$ cat src/rtl/column_frame_strobe_ctrl.sv
// rtl/column_frame_strobe_ctrl.sv - per-column one-hot FrameStrobe generator
module column_frame_strobe_ctrl #(
    parameter int FrameBitsPerRow  = 32,
    parameter int MaxFramesPerCol  = 20,
    parameter int ColSelectWidth   = 5,
    parameter int FrameSelectWidth = 5,
    parameter int Col              = 0,
    parameter int StrobeWidth      = 2,
    parameter int GapCycles        = 1
) (
    input  logic                       CLK,
    input  logic                       Reset,
    input  logic [FrameBitsPerRow-1:0] FrameAddressRegister,
    input  logic                       FrameAddressValid,
    output logic                       FrameAddressReady,
    output logic [MaxFramesPerCol-1:0] FrameStrobe,
    output logic                       Busy,
    output logic                       ErrFrameIdx,
    input  logic                       ErrClear
);

    localparam int CntMax = (StrobeWidth > GapCycles) ? StrobeWidth : GapCycles;
    localparam int CntW   = $clog2(CntMax) + 1;

    typedef enum logic [1:0] {
        IDLE   = 2'd0,
        STROBE = 2'd1,
        GAP    = 2'd2
    } state_t;

    state_t                      state;
    logic [CntW-1:0]             cnt;
    logic [ColSelectWidth-1:0]   colField;
    logic [FrameSelectWidth-1:0] frameField;
    logic                        accept;
    logic                        colMatch;
    logic                        frameOk;
    logic                        unusedAddrBits;

    assign colField   = FrameAddressRegister[FrameBitsPerRow-1 -: ColSelectWidth];
    assign frameField = FrameAddressRegister[FrameSelectWidth-1:0];
    // Bits between the column and frame fields carry no meaning for this column.
    assign unusedAddrBits = ^FrameAddressRegister[FrameBitsPerRow-ColSelectWidth-1:FrameSelectWidth];

    assign FrameAddressReady = (state == IDLE) && !Reset;
    assign accept            = FrameAddressValid && FrameAddressReady;
    assign colMatch          = (colField == ColSelectWidth'(Col));
    assign frameOk           = (32'(frameField) < 32'(MaxFramesPerCol));

    always_ff @(posedge CLK) begin
        if (Reset) begin
            state       <= IDLE;
            cnt         <= '0;
            FrameStrobe <= '0;
            Busy        <= 1'b0;
            ErrFrameIdx <= 1'b0;
        end else begin
            // A bad index on a matching word wins over a simultaneous clear.
            if (accept && colMatch && !frameOk)
                ErrFrameIdx <= 1'b1;
            else if (ErrClear)
                ErrFrameIdx <= 1'b0;

            case (state)
                IDLE: begin
                    if (accept && colMatch && frameOk) begin
                        state       <= STROBE;
                        Busy        <= 1'b1;
                        cnt         <= CntW'(StrobeWidth - 1);
                        FrameStrobe <= MaxFramesPerCol'(1) << frameField;
                    end
                end
                STROBE: begin
                    if (cnt == '0) begin
                        FrameStrobe <= '0;
                        if (GapCycles > 0) begin
                            state <= GAP;
                            cnt   <= CntW'(GapCycles - 1);
                        end else begin
                            state <= IDLE;
                            Busy  <= 1'b0;
                        end
                    end else begin
                        cnt <= cnt - 1'b1;
                    end
                end
                GAP: begin
                    if (cnt == '0) begin
                        state <= IDLE;
                        Busy  <= 1'b0;
                    end else begin
                        cnt <= cnt - 1'b1;
                    end
                end
                default: begin
                    state       <= IDLE;
                    Busy        <= 1'b0;
                    FrameStrobe <= '0;
                end
            endcase
        end
    end

endmodule
$ cat config.mk
export PLATFORM = ihp-sg13g2
export DESIGN_NAME = column_frame_strobe_ctrl
export DESIGN_NICKNAME = d
export VERILOG_FILES = /design/src/rtl/column_frame_strobe_ctrl.sv
export SDC_FILE = /design/constraint.sdc
export NUM_CORES = 1
export LEC_CHECK = 0
export BUFFER_PORTS_ARGS = -buffer_cell sg13g2_buf_4
export CAP_MARGIN = 20
export CORE_MARGIN = 35
export CORE_UTILIZATION = 30
export CTS_BUF_LIST = sg13g2_buf_4 sg13g2_buf_8
export DETAILED_ROUTE_END_ITERATION = 8
export GPL_TIMING_DRIVEN = 0
export PLACE_DENSITY_LB_ADDON = 0.08
export REMOVE_ABC_BUFFERS = 1
export SETUP_SLACK_MARGIN = 0.05
export SLEW_MARGIN = 25
export SYNTH_ARGS = -nofsm -noshare
export SYNTH_HDL_FRONTEND = slang
export SYNTH_SLANG_ARGS = --single-unit
$ cat constraint.sdc
create_clock -name CLK -period 1.19 [get_ports CLK]
set_clock_uncertainty 0.15 [all_clocks]
set_input_delay 0.0595 -clock CLK [delete_from_list [all_inputs] [get_ports CLK]]
set_output_delay 0.0595 -clock CLK [all_outputs]
set_load 0.03 [all_outputs]
== After elaboration in Yosys (flattened, before gate mapping) ==
Index checks and enable logic that the tools add are counted.
Storage, ports and cells
  register bits: 26
  latch bits: 0
  RAM bits: 0
  ROM bits: 0
  input port bits: 36
  output and inout bits: 23
  memories kept: 0
Operators by class
  $add $sub $neg: 1
  multipliers: 0
  divide/modulo/power cells: 0
  order comparisons: 1
  equality and inequality tests: 6
  shift-type cells: 1
  muxes and demuxes: 15
  bitwise gates (word level): 2
  reductions and logical operators: 16
Operator list (number)
  $pmux W20 S3: 1
  $mux W20: 2
  $shl A1 B5 Y20 const A: 1
  $pmux W2 S3: 2
  $reduce_and A3 Y1: 4
  $mux W2: 5
  $ne A2 B2 Y1 const B: 3
  $logic_and A1 B1 Y1: 5
  $logic_not A5 Y1: 1
  $lt A5 B5 Y1 const B: 1
  $logic_not A2 Y1: 2
  $mux W1: 4
  $pmux W1 S3: 1
  $reduce_bool A3 Y1: 1
  $eq A2 B1 Y1 const B: 1
  $eq A2 B2 Y1 const B: 1
  $logic_not A1 Y1: 2
  $ne A2 B1 Y1 const B: 1
  $not A1 Y1: 2
  $reduce_bool A2 Y1: 1
  $sub A2 B1 Y2 const B: 1

== Logic depth before layout (Yosys ltp) ==
Gate-level depths: netlist (run 1).
  depth after elaboration: 7
  depth in mapped cells: 6

== Worst setup path after synthesis (run 1) ==
No wires, ideal clock.
  path kind: register to register
  start: register state[0]
  end: register FrameStrobe[12]
  setup time: 0.122 ns
  data arrival time: 0.976 ns
  required time: 0.918 ns
  slack: -0.058 ns
  cell stages (with the launch flop): 7
  buffers on the path: 2
  period minus slack after synthesis: 1.248 ns
  path through: dfrbpq_1 -> buf_2 -> inv_1 -> nand4_1 -> o21ai_1 -> buf_8 -> mux2_1
On the way
  word-level cells in the longest chain between the ends: 7
Ends and longest elaborated chain
  start, declared: line 31  | state_t state;
  start signal, assigned: line 52  | state <= IDLE;
  start signal, assigned: line 67  | state <= STROBE;
  start signal, assigned: line 77  | state <= GAP;
  $logic_not A2 Y1: line 45, 64
  $logic_and A1 B1 Y1: line 45  | assign FrameAddressReady = (state == IDLE) && !Reset;
  $logic_and A1 B1 Y1: line 46  | assign accept = FrameAddressValid && FrameAddressReady;
  $logic_and A1 B1 Y1 (2 in series): line 66  | if (accept && colMatch && frameOk) begin
  $ne A2 B1 Y1 (no source line)
  $reduce_and A3 Y1 (no source line)
  end signal, assigned: line 70  | FrameStrobe <= MaxFramesPerCol'(1) << frameField;
  end, declared: line 16  | output logic [MaxFramesPerCol-1:0] FrameStrobe,
Several ways; a longest one is shown, not always the timed one.
A chain may end at the register's enable or synchronous reset.

== Worst setup path after layout (run 1) ==
  start: register state[0]
  end: register FrameStrobe[13]
Same word-level chain as after synthesis.

==> results of run 1 <==
## synth_stat cells
library cell  number  area share [%]
nor3_1             9             3.3
nor2_1            23             6.7
nand3_1            3             1.1
inv_1              3            0.65
buf_1              5             1.4
nand3b_1           2             1.0
mux2_1            20              14
nor4_2             1            0.87
buf_2              1            0.36
nor2b_1           22             8.0
dfrbpq_1          26              51
tiehi              1            0.29
or2_1              1            0.36
buf_8              2             1.9
nand4_1            1            0.43
xnor2_1            1            0.58
nor4_1             2            0.87
a21oi_1            6             2.2
nand2b_1           5             1.8
nand2_1            4             1.2
o21ai_1            5             1.8
## state kept, by name, summed over array words and instances, names as in the netlist
name,cells
FrameStrobe,20
cnt,2
state,2
Busy,1
ErrFrameIdx,1
## metrics by stage
step | setup TNS (ps) | cell area (um^2) | std cells | worst slack, ps
floorplan | -12730 | 2590 | 160 | -637
global placement | -22070 | 3120 | 196 | -1110
detailed placement | -9620 | 3200 | 207 | -580
CTS | -1120 | 3470 | 222 | -67.5
global route | -1790 | 3520 | 225 | -100
finish | -602 | 3520 | 225 | -41.0
## area by class of cell
cell class | count | area (um^2) | share of cell area [%]
Timing Repair Buffer | 58 | 820 | 23.3
Clock buffer | 5 | 72.6 | 2.06
Sequential cell | 26 | 1280 | 36.3
Inverter | 3 | 21.8 | 0.618
Clock inverter | 2 | 10.9 | 0.309
Multi-Input combinational cell | 105 | 1130 | 32.1
Tie cell | 26 | 189 | 5.36
## how the worst max path moves through the flow
stage | end | from | depth (start not counted)
after detailed placement | FrameStrobe[0]$_SDFFE_PP0P_ | state[0]$_SDFFE_PP0P_ | 7
final | FrameStrobe[13]$_SDFFE_PP0P_ | state[0]$_SDFFE_PP0P_ | 7
after global routing | FrameStrobe[13]$_SDFFE_PP0P_ | state[0]$_SDFFE_PP0P_ | 7
after CTS | FrameStrobe[13]$_SDFFE_PP0P_ | state[0]$_SDFFE_PP0P_ | 7
after floorplan | FrameStrobe[0]$_SDFFE_PP0P_ | state[0]$_SDFFE_PP0P_ | 4
after global placement | FrameStrobe[9]$_SDFFE_PP0P_ | FrameAddressRegister[31] | 5
## layer usage
| layer | part of all wire (%) | vias up | wire length, um | GRT usage [%] |
|---|---|---|---|---|
| Metal1 | - | 640 | - | - |
| Metal2 | 58 | 520 | 3350 | 7.78 |
| Metal3 | 42 | 6 | 2450 | 4.83 |
| Metal4 | 0.16 | 0 | 9 | 0 |
| Metal5 | 0 | - | 0 | 0 |
## critical path: stages, from the launching register on
cell and delay, ps:
dfrbpq_2 200, buf_8 80, inv_4 20, nand4_1 120
o21ai_1 150, buf_4 150, buf_8 90, mux2_1 150
## logic make-up after synthesis
group | count (synthesis) | share of synthesized area, %
multiplexers | 20 | 14.5
AND/OR/NAND/NOR | 73 | 25.5
flip-flops | 26 | 50.8
AO/OA/AOI/OAI | 11 | 3.98
XOR/XNOR | 1 | 0.579
buffers and inverters | 11 | 4.34
other | 1 | 0.290
## report_power, final
part           switching, mW  internal [mW]
clock network          0.197          0.161
logic                 0.0540         0.0484
registers           0.000627           1.18
## repair_timing
action,CTS,global route
hold buffers,3,0
pin swaps,1,1
hold endpoints to repair,1,0
gates resized for setup,19,5
setup endpoints to repair,22,21
setup buffers,5,3
==> summary.md, run 1 <==
| Metric | Value |
|---|---|
| Nets@finish | `261` |
| R2R Setup Slk | `-40 ps` |
| Die area | `0.0260 mm^2` |
| Areal power density over the cells | `465 mW/mm^2` |
| Clock-pin transition on the worst setup and hold timing paths | `50 ps` |
| CTS Root Buffer Type | `buf_4` |
| Starting DRT DRC Count | `36` |
| Status | `finished with violations` |
| Core area | `0.00793 mm^2` |
| CTS tree | `built` |
| Clock latency on the worst-skew pair | `200 ps` |
| Clock Sinks | `26` |
| Final WS setup | `-41.0 ps` |
| Sequential area share after synthesis | `50.8%` |
| Mapped Area | `0.00251 mm^2` |
| Final wirelength | `5800 um` |
| Pleak | `292 nW` |
| Via-per-instance ratio | `5.18` |
| Hold path depth | `5` |
| Hold Path End | `ErrFrameIdx$_SDFFE_PP0P_` |
| Hold_ws | `11.4 ps` |
| # port buffers | `36` |
| Seq cells post-synth | `26` |
| I/O pin total | `59` |
| Vias in the first global route | `1,277` |
| ANT nets after route | `0` |
| Starting Density | `31.6%` |
| Site Rows | `23` |
| Pwr Total | `1.64 mW` |
| Routed wire per std cell | `25.8 um` |
| DRC viols | `0` |
| Antenna violations before repair | `0` |
| Maxcap violations | `0` |
| CP max FO | `6` |
| Final Core Density | `44.4%` |
| Worst EP arrival | `1160 ps` |
| CP Class | `reg2reg` |
| Worst Hold Class | `in2reg` |
| FMAX | `812 MHz` |
| Synthesized area per cell | `17.5 um^2` |
| Drt pass-1 iters | `4` |
| HPWL after DPL | `4640 um` |
| Post-layout min period | `1230 ps` |
| Via count | `1,166` |
| Max-fanout violation count | `0` |
| Gr ovfl total | `0` |
| H-tree levels | `2` |
| Syn Inst Count | `143` |
| FILL cells | `505` |
| Num CTS Buffers | `5` |
| Vert. Die Dim | `161 um` |
| Ant. Diodes | `0` |
| Max Slew Vio Count | `0` |
| Netlist cell types | `21` |
| R2R Path Start | `state[0]$_SDFFE_PP0P_` |
| Pin count of the biggest net entering global routing | `9` |
| Fin. Hold Viols | `0` |
| CP Data Required Time | `1120 ps` |
| Most frequent cells in the layout | `buf_4 (44), tiehi (26), dfrbpq_1 (24)` |
| Chip Width | `161 um` |
| Placer congestion estimate | `0.472` |
| Most common cell after layout, fill and taps aside | `buf_4` |
| R2R cell count | `7` |
| Final period utilization | `103%` |
| Share of cells above drive strength 1 | `24.9%` |
| Synth warnings | `1` |
| Max Root-Sink Buffers | `2` |
| Hold Crit Start | `FrameAddressRegister[4]` |
| Failing checks | `setup timing` |
| First-pass GRT wire length | `8720 um` |
| Worst Setup End Kind | `flop` |
| RSZ-0062 raised after global routing | `yes` |
| Maximum vdd drop | `2910 uV` |
| Tap cells | `0` |
| Setup Viol. Count Final | `20` |
| Relative slew slack | `92.7%` |
| Worst r2r dst | `FrameStrobe[13]$_SDFFE_PP0P_` |
| Syn-to-layout area delta | `40.6%` |
| Overall Global Routing Usage | `3.08%` |
| Slew @ Worst Pin | `182 ps` |
| Crit path launch type | `flop` |
Power figures use the tool's default switching activity.
==> inputs of run 2 (changes only) <==
--- a/config.mk
+++ b/config.mk
@@ -5,6 +5,7 @@
 export SDC_FILE = /design/constraint.sdc
 export NUM_CORES = 1
 export LEC_CHECK = 0
+export ABC_AREA = 1
 export BUFFER_PORTS_ARGS = -buffer_cell sg13g2_buf_4
 export CAP_MARGIN = 20
 export CORE_MARGIN = 35
@@ -19,3 +20,4 @@
 export SYNTH_ARGS = -nofsm -noshare
 export SYNTH_HDL_FRONTEND = slang
 export SYNTH_SLANG_ARGS = --single-unit
+export TNS_END_PERCENT = 100
==> summary.md, run 2 <==
| Metric | Value |
|---|---|
| Status | `finished with violations` |
| Failing checks | `setup timing` |
| CTS tree | `built` |
| Fin. Hold Viols | `0` |
| Max-fanout violation count | `0` |
| Top FF cell, synth | `dfrbpq_1` |
| CP max FO | `4` |
| Max FFs per register | `20` |
| Crit path launch type | `flop` |
| Site Rows | `24` |
| Setup Viol. Count Final | `21` |
| Via count | `1,384` |
| RSZ-0062 raised after global routing | `yes` |
| Maxcap violations | `0` |
| Most common cell after layout, fill and taps aside | `nand2_1` |
| Syn Inst Count | `205` |
| Leading area contributor after synthesis | `dfrbpq_1` |
| Synth warnings | `1` |
| Worst EP arrival | `1140 ps` |
| Drt pass-1 iters | `4` |
| Clock Sinks | `26` |
| Via-per-instance ratio | `4.63` |
| Final period utilization | `103%` |
| Relative slew slack | `88.4%` |
| First-pass GRT wire length | `9480 um` |
| Synth top area share | `47.6%` |
| # port buffers | `36` |
| Starting DRT DRC Count | `50` |
| Netlist cell types | `20` |
| Pleak | `308 nW` |
| Post-route cell area | `0.00402 mm^2` |
| Gr ovfl total | `0` |
| Final wirelength | `6140 um` |
| ANT nets after route | `0` |
| Die area | `0.0270 mm^2` |
| Antenna violations before repair | `0` |
| Core area | `0.00853 mm^2` |
| Num CTS Buffers | `5` |
| Area contributors post-synth | `dfrbpq_1 (48%), nand2_1 (15%), nor2_1 (11%)` |
| Chip Width | `164 um` |
| Post-synth top cells | `nand2_1 (56), nor2_1 (39), dfrbpq_1 (26)` |
| Synthesized area per cell | `13.1 um^2` |
| Syn-to-layout area delta | `50.0%` |
| FMAX | `819 MHz` |
| Overall Global Routing Usage | `3.18%` |
| Vert. Die Dim | `164 um` |
| DRC viols | `0` |
| Tap cells | `0` |
| Top reg by flops | `FrameStrobe` |
| CP Data Required Time | `1110 ps` |
| Most frequent cell after synthesis | `nand2_1` |
| Final WS setup | `-30.4 ps` |
| H-tree levels | `2` |
| Nets@finish | `335` |
| Pin count of the biggest net entering global routing | `9` |
| DP Area | `0.00340 mm^2` |
| Share of cells above drive strength 1 | `32.1%` |
| Sequential area share after synthesis | `47.6%` |
| Clock-pin transition on the worst setup and hold timing paths | `50 ps` |
| Largest regs | `FrameStrobe: 20 flops, cnt: 2 flops, state: 2 flops` |
| Placer congestion estimate | `0.500` |
| Max Root-Sink Buffers | `2` |
| Maximum vdd drop | `5230 uV` |
| Ant. Diodes | `0` |
| Worst Setup End Kind | `flop` |
| Final Core Density | `47.0%` |
| Routed wire per std cell | `20.5 um` |
| CP Class | `reg2reg` |
| Slew @ Worst Pin | `291 ps` |
| Post-layout min period | `1220 ps` |
| Clock latency on the worst-skew pair | `200 ps` |
| Most frequent cells in the layout | `nand2_1 (46), buf_4 (40), tiehi (26)` |
| HPWL after DPL | `4860 um` |
| Seq cells post-synth | `26` |
| Vias in the first global route | `1,553` |
| Starting Density | `31.4%` |
| Mapped Area | `0.00268 mm^2` |
| Worst Hold Class | `in2reg` |
| CTS Root Buffer Type | `buf_4` |
| I/O pin total | `59` |
| Max Slew Vio Count | `0` |
| Areal power density over the cells | `595 mW/mm^2` |
[run 2: final timing paths]
| kind | from | end | slack (ps) | cells past startpoint |
|---|---|---|---|---|
| worst min register to register | FrameStrobe[3]$_SDFFE_PP0P_ | FrameStrobe[3]$_SDFFE_PP0P_ | 150 | 2 |
| worst max register to register | state[0]$_SDFFE_PP0P_ | FrameStrobe[1]$_SDFFE_PP0P_ | -30 | 11 |
| worst max-delay path | state[0]$_SDFFE_PP0P_ | FrameStrobe[1]$_SDFFE_PP0P_ | -30 | 11 |
| worst min-delay path | Reset | FrameStrobe[8]$_SDFFE_PP0P_ | 40 | 5 |
[run 2: area by class of cell]
cell class	instances	area, um^2
multi-input combinational	150	1340
inverter	21	122
sequential	26	1280
clock inverter	2	10.9
tie	26	189
timing repair buffer	69	1010
clock buffer	5	72.6
fill	530	4520
[run 2: where the power goes]
group / switching, mW / total, mW / internal, mW
clock network: 0.195 / 0.356 / 0.161
logic: 0.343 / 0.679 / 0.336
registers: 0.0364 / 1.35 / 1.32
[run 2: through the flow]
stage / hold slack (ps) / std cells / setup TNS, ps / worst slack (ps) / power, mW
6_report: 43.2 / 299 / -469 / -30.4 / 2.39
5_1_grt: 70.7 / 299 / -2310 / -129 / 2.52
4_1_cts: 28.4 / 299 / -889 / -68.5 / 2.32
3_5_place_dp: 59.5 / 272 / -10480 / -592 / 1.88
3_3_place_gp: 60.3 / 259 / -14380 / -728 / 1.86
2_1_floorplan: -37.8 / 223 / -5740 / -283 / 1.66
[run 2: layer usage]
layer / vias up / routed length (um) / global-route usage (%) / part of all wire, %
Metal4: 0 / 45 / 0 / 0.73
Metal3: 7 / 2900 / 5.54 / 47
Metal1: 817 / - / - / -
Metal2: 560 / 3200 / 7.37 / 52
Metal5: - / 0 / 0 / 0
[run 2: repair_timing]
item                                    CTS  global route
setup buffers                            17             3
endpoints found under the hold margin     3             0
gates cloned                              0             0
resized for setup                        25            40
pin swaps                                 9            15
endpoints found under the setup margin   22            24
hold buffers                              4             0
[run 2: worst max-delay path, stage by stage, from the launching register on]
cell      delay, ps
dfrbpq_2        200
nor2_2           60
inv_2            50
nor2_2           50
nand3_1         100
nand2_2          70
buf_8            80
nand2_2          90
buf_8           100
nand2_2          30
nand2_2          40
nor2b_1          60
[run 2: kinds of logic (layout without fill, tap and decap cells)]
family	Yosys count	in the layout	share of synthesized area [%]
other	1	26	0.271
buffers and inverters	28	97	7.19
AND/OR/NAND/NOR	138	138	40.7
flip-flops	26	26	47.6
AO/OA/AOI/OAI	12	12	4.20
==> inputs of run 3 (changes only) <==
--- a/config.mk
+++ b/config.mk
@@ -10,7 +10,7 @@
 export CAP_MARGIN = 20
 export CORE_MARGIN = 35
 export CORE_UTILIZATION = 30
-export CTS_BUF_LIST = sg13g2_buf_4 sg13g2_buf_8
+export CTS_BUF_LIST = sg13g2_buf_8 sg13g2_buf_16
 export DETAILED_ROUTE_END_ITERATION = 8
 export GPL_TIMING_DRIVEN = 0
 export PLACE_DENSITY_LB_ADDON = 0.08
==> summary.md, run 3 (synthesis results as in run 2) <==
| Metric | Value |
|---|---|
| Status | `finished with violations` |
| Failing checks | `setup timing` |
| Max Slew Vio Count | `0` |
| Ant. Diodes | `0` |
| Highest Signal Layer | `Metal4` |
| Num CTS Buffers | `5` |
| CP Class | `reg2reg` |
| Relative slew slack | `89.3%` |
| Family with the most delay on the worst path | `simple AND/OR/NAND/NOR gates` |
| Overall Global Routing Usage | `3.17%` |
| R2R Setup Slk | `-30 ps` |
| Fin. Hold Viols | `0` |
| Sw frac | `23.1%` |
| Most common cell on crit path | `nand2_2` |
| FILL cells | `546` |
| DP Area | `0.00340 mm^2` |
| Setup Viol. Count Final | `21` |
| Top reg by flops | `FrameStrobe` |
| DRC viols | `0` |
| Placer congestion estimate | `0.500` |
| Clock latency on the worst-skew pair | `140 ps` |
| Drt pass-1 iters | `4` |
| Max-fanout violation count | `0` |
| I/O pin total | `59` |
| Starting DRT DRC Count | `63` |
| Via count | `1,378` |
| CTS tree | `built` |
| CTS Root Buffer Type | `buf_8` |
| Vias in the first global route | `1,519` |
| Most common cell after layout, fill and taps aside | `nand2_1` |
| Max stage delay on crit path | `200 ps` |
| Share of cells above drive strength 1 | `28.1%` |
| First-pass GRT wire length | `9390 um` |
| Placed Instances | `272` |
| Nets@finish | `331` |
| Crit path launch type | `flop` |
| FMAX | `817 MHz` |
| Slew @ Worst Pin | `269 ps` |
| Cell Chain, Critical Path | `nor2_2, inv_2, nor2_2, nand3_1, nand2_2, buf_8, nand2_2, buf_8, nand2_2, nand2_2, nor2b_1` |
| Clock Power Share | `21.2%` |
| Tap cells | `0` |
| Chip Width | `164 um` |
| Post-layout min period | `1220 ps` |
| Maximum vdd drop | `5250 uV` |
| Routed wire per std cell | `20.7 um` |
| Switching pwr | `0.579 mW` |
| ANT nets after route | `0` |
| Metal4 routed WL | `147 um` |
| Post-route cell area | `0.00389 mm^2` |
| Die area | `0.0270 mm^2` |
| Worst Hold Class | `in2reg` |
| Final period utilization | `103%` |
| Crit-path slowest cell | `dfrbpq_2` |
| # port buffers | `36` |
| HPWL after DPL | `4860 um` |
| Max FFs per register | `20` |
| Worst EP arrival | `1090 ps` |
| Pwr Total | `2.51 mW` |
| CP Data Required Time | `1060 ps` |
| Final cell count without fillers | `295` |
| Starting Density | `31.4%` |
| Vert. Die Dim | `164 um` |
| Place WS | `-592 ps` |
| H-tree levels | `2` |
| Areal power density over the cells | `645 mW/mm^2` |
| RSZ-0062 raised after global routing | `yes` |
| Comb power frac | `24.7%` |
| Clock Sinks | `26` |
| Clock-pin transition on the worst setup and hold timing paths | `30 ps` |
| Via-per-instance ratio | `4.67` |
| Syn-to-layout area delta | `45.2%` |
| Antenna violations before repair | `0` |
| Pin count of the biggest net entering global routing | `9` |
| Pleak | `311 nW` |
| Site Rows | `24` |
| Maxcap violations | `0` |
| Seq pwr share | `54.1%` |
| Metal3 routed WL | `2880 um` |
| Final WS setup | `-34.6 ps` |
| Final Core Density | `45.5%` |
| Internal power | `1.93 mW` |
| Gr ovfl total | `0` |
| Core area | `0.00853 mm^2` |
| Max Root-Sink Buffers | `2` |
| Most frequent cells in the layout | `nand2_1 (49), buf_4 (36), tiehi (26)` |
| CP max FO | `6` |
| Largest regs | `FrameStrobe: 20 flops, cnt: 2 flops, state: 2 flops` |
| CP bufs+invs | `3` |
| Final wirelength | `6100 um` |
| DRT Metal2 WL | `3070 um` |
| Worst Setup End Kind | `flop` |
[run 3: stage by stage]
stage	hold WS [ps]	setup TNS (ps)
3_3_place_gp	60.3	-14380
6_report	65.9	-382
4_1_cts	39.4	-678
5_1_grt	78.4	-1960
3_5_place_dp	59.5	-10480
2_1_floorplan	-37.8	-5740
[run 3: cell type report]
class / instances / area (um^2) / area share, %
Inverter: 21 / 122 / 3.13
Clock inverter: 2 / 10.9 / 0.280
Tie cell: 26 / 189 / 4.86
Multi-Input combinational cell: 150 / 1290 / 33.2
Clock buffer: 5 / 118 / 3.03
Sequential cell: 26 / 1280 / 32.9
Timing Repair Buffer: 65 / 878 / 22.6
[run 3: worst paths after layout]
check | end | depth (start not counted) | from
hold reg to reg | FrameStrobe[3]$_SDFFE_PP0P_ | 2 | FrameStrobe[3]$_SDFFE_PP0P_
hold / removal | ErrFrameIdx$_SDFFE_PP0P_ | 4 | FrameAddressRegister[4]
setup reg to reg | FrameStrobe[1]$_SDFFE_PP0P_ | 11 | state[0]$_SDFFE_PP0P_
setup / recovery | FrameStrobe[1]$_SDFFE_PP0P_ | 11 | state[0]$_SDFFE_PP0P_
[run 3: metal layers]
layer   vias to the layer above  track usage [%]
Metal5                        -                0
Metal4                        0                0
Metal3                       19             5.46
Metal2                      545             7.40
Metal1                      814                -
[run 3: repair_timing]
item,CTS,global route
pin swaps,8,13
cloned,0,0
gates resized for setup,24,22
setup endpoints to repair,22,24
endpoints found under the hold margin,3,0
setup buffers,15,2
hold buffers,2,0
[run 3: power by group through the flow]
stage          clock (mW)  combinational, mW  sequential (mW)
4_1_cts             0.555              0.592             1.35
5_1_grt             0.590              0.688             1.36
2_1_floorplan           0              0.221             1.44
3_3_place_gp            0              0.492             1.36
6_report            0.532              0.620             1.36
3_5_place_dp            0              0.515             1.36
[run 3: worst register-to-register path, delay by kind of cell, from the launching register on]
family | cells | stage delay (ps)
AND/OR/NAND/NOR | 8 | 510
buffers and inverters | 3 | 230
flip-flops | 1 | 200
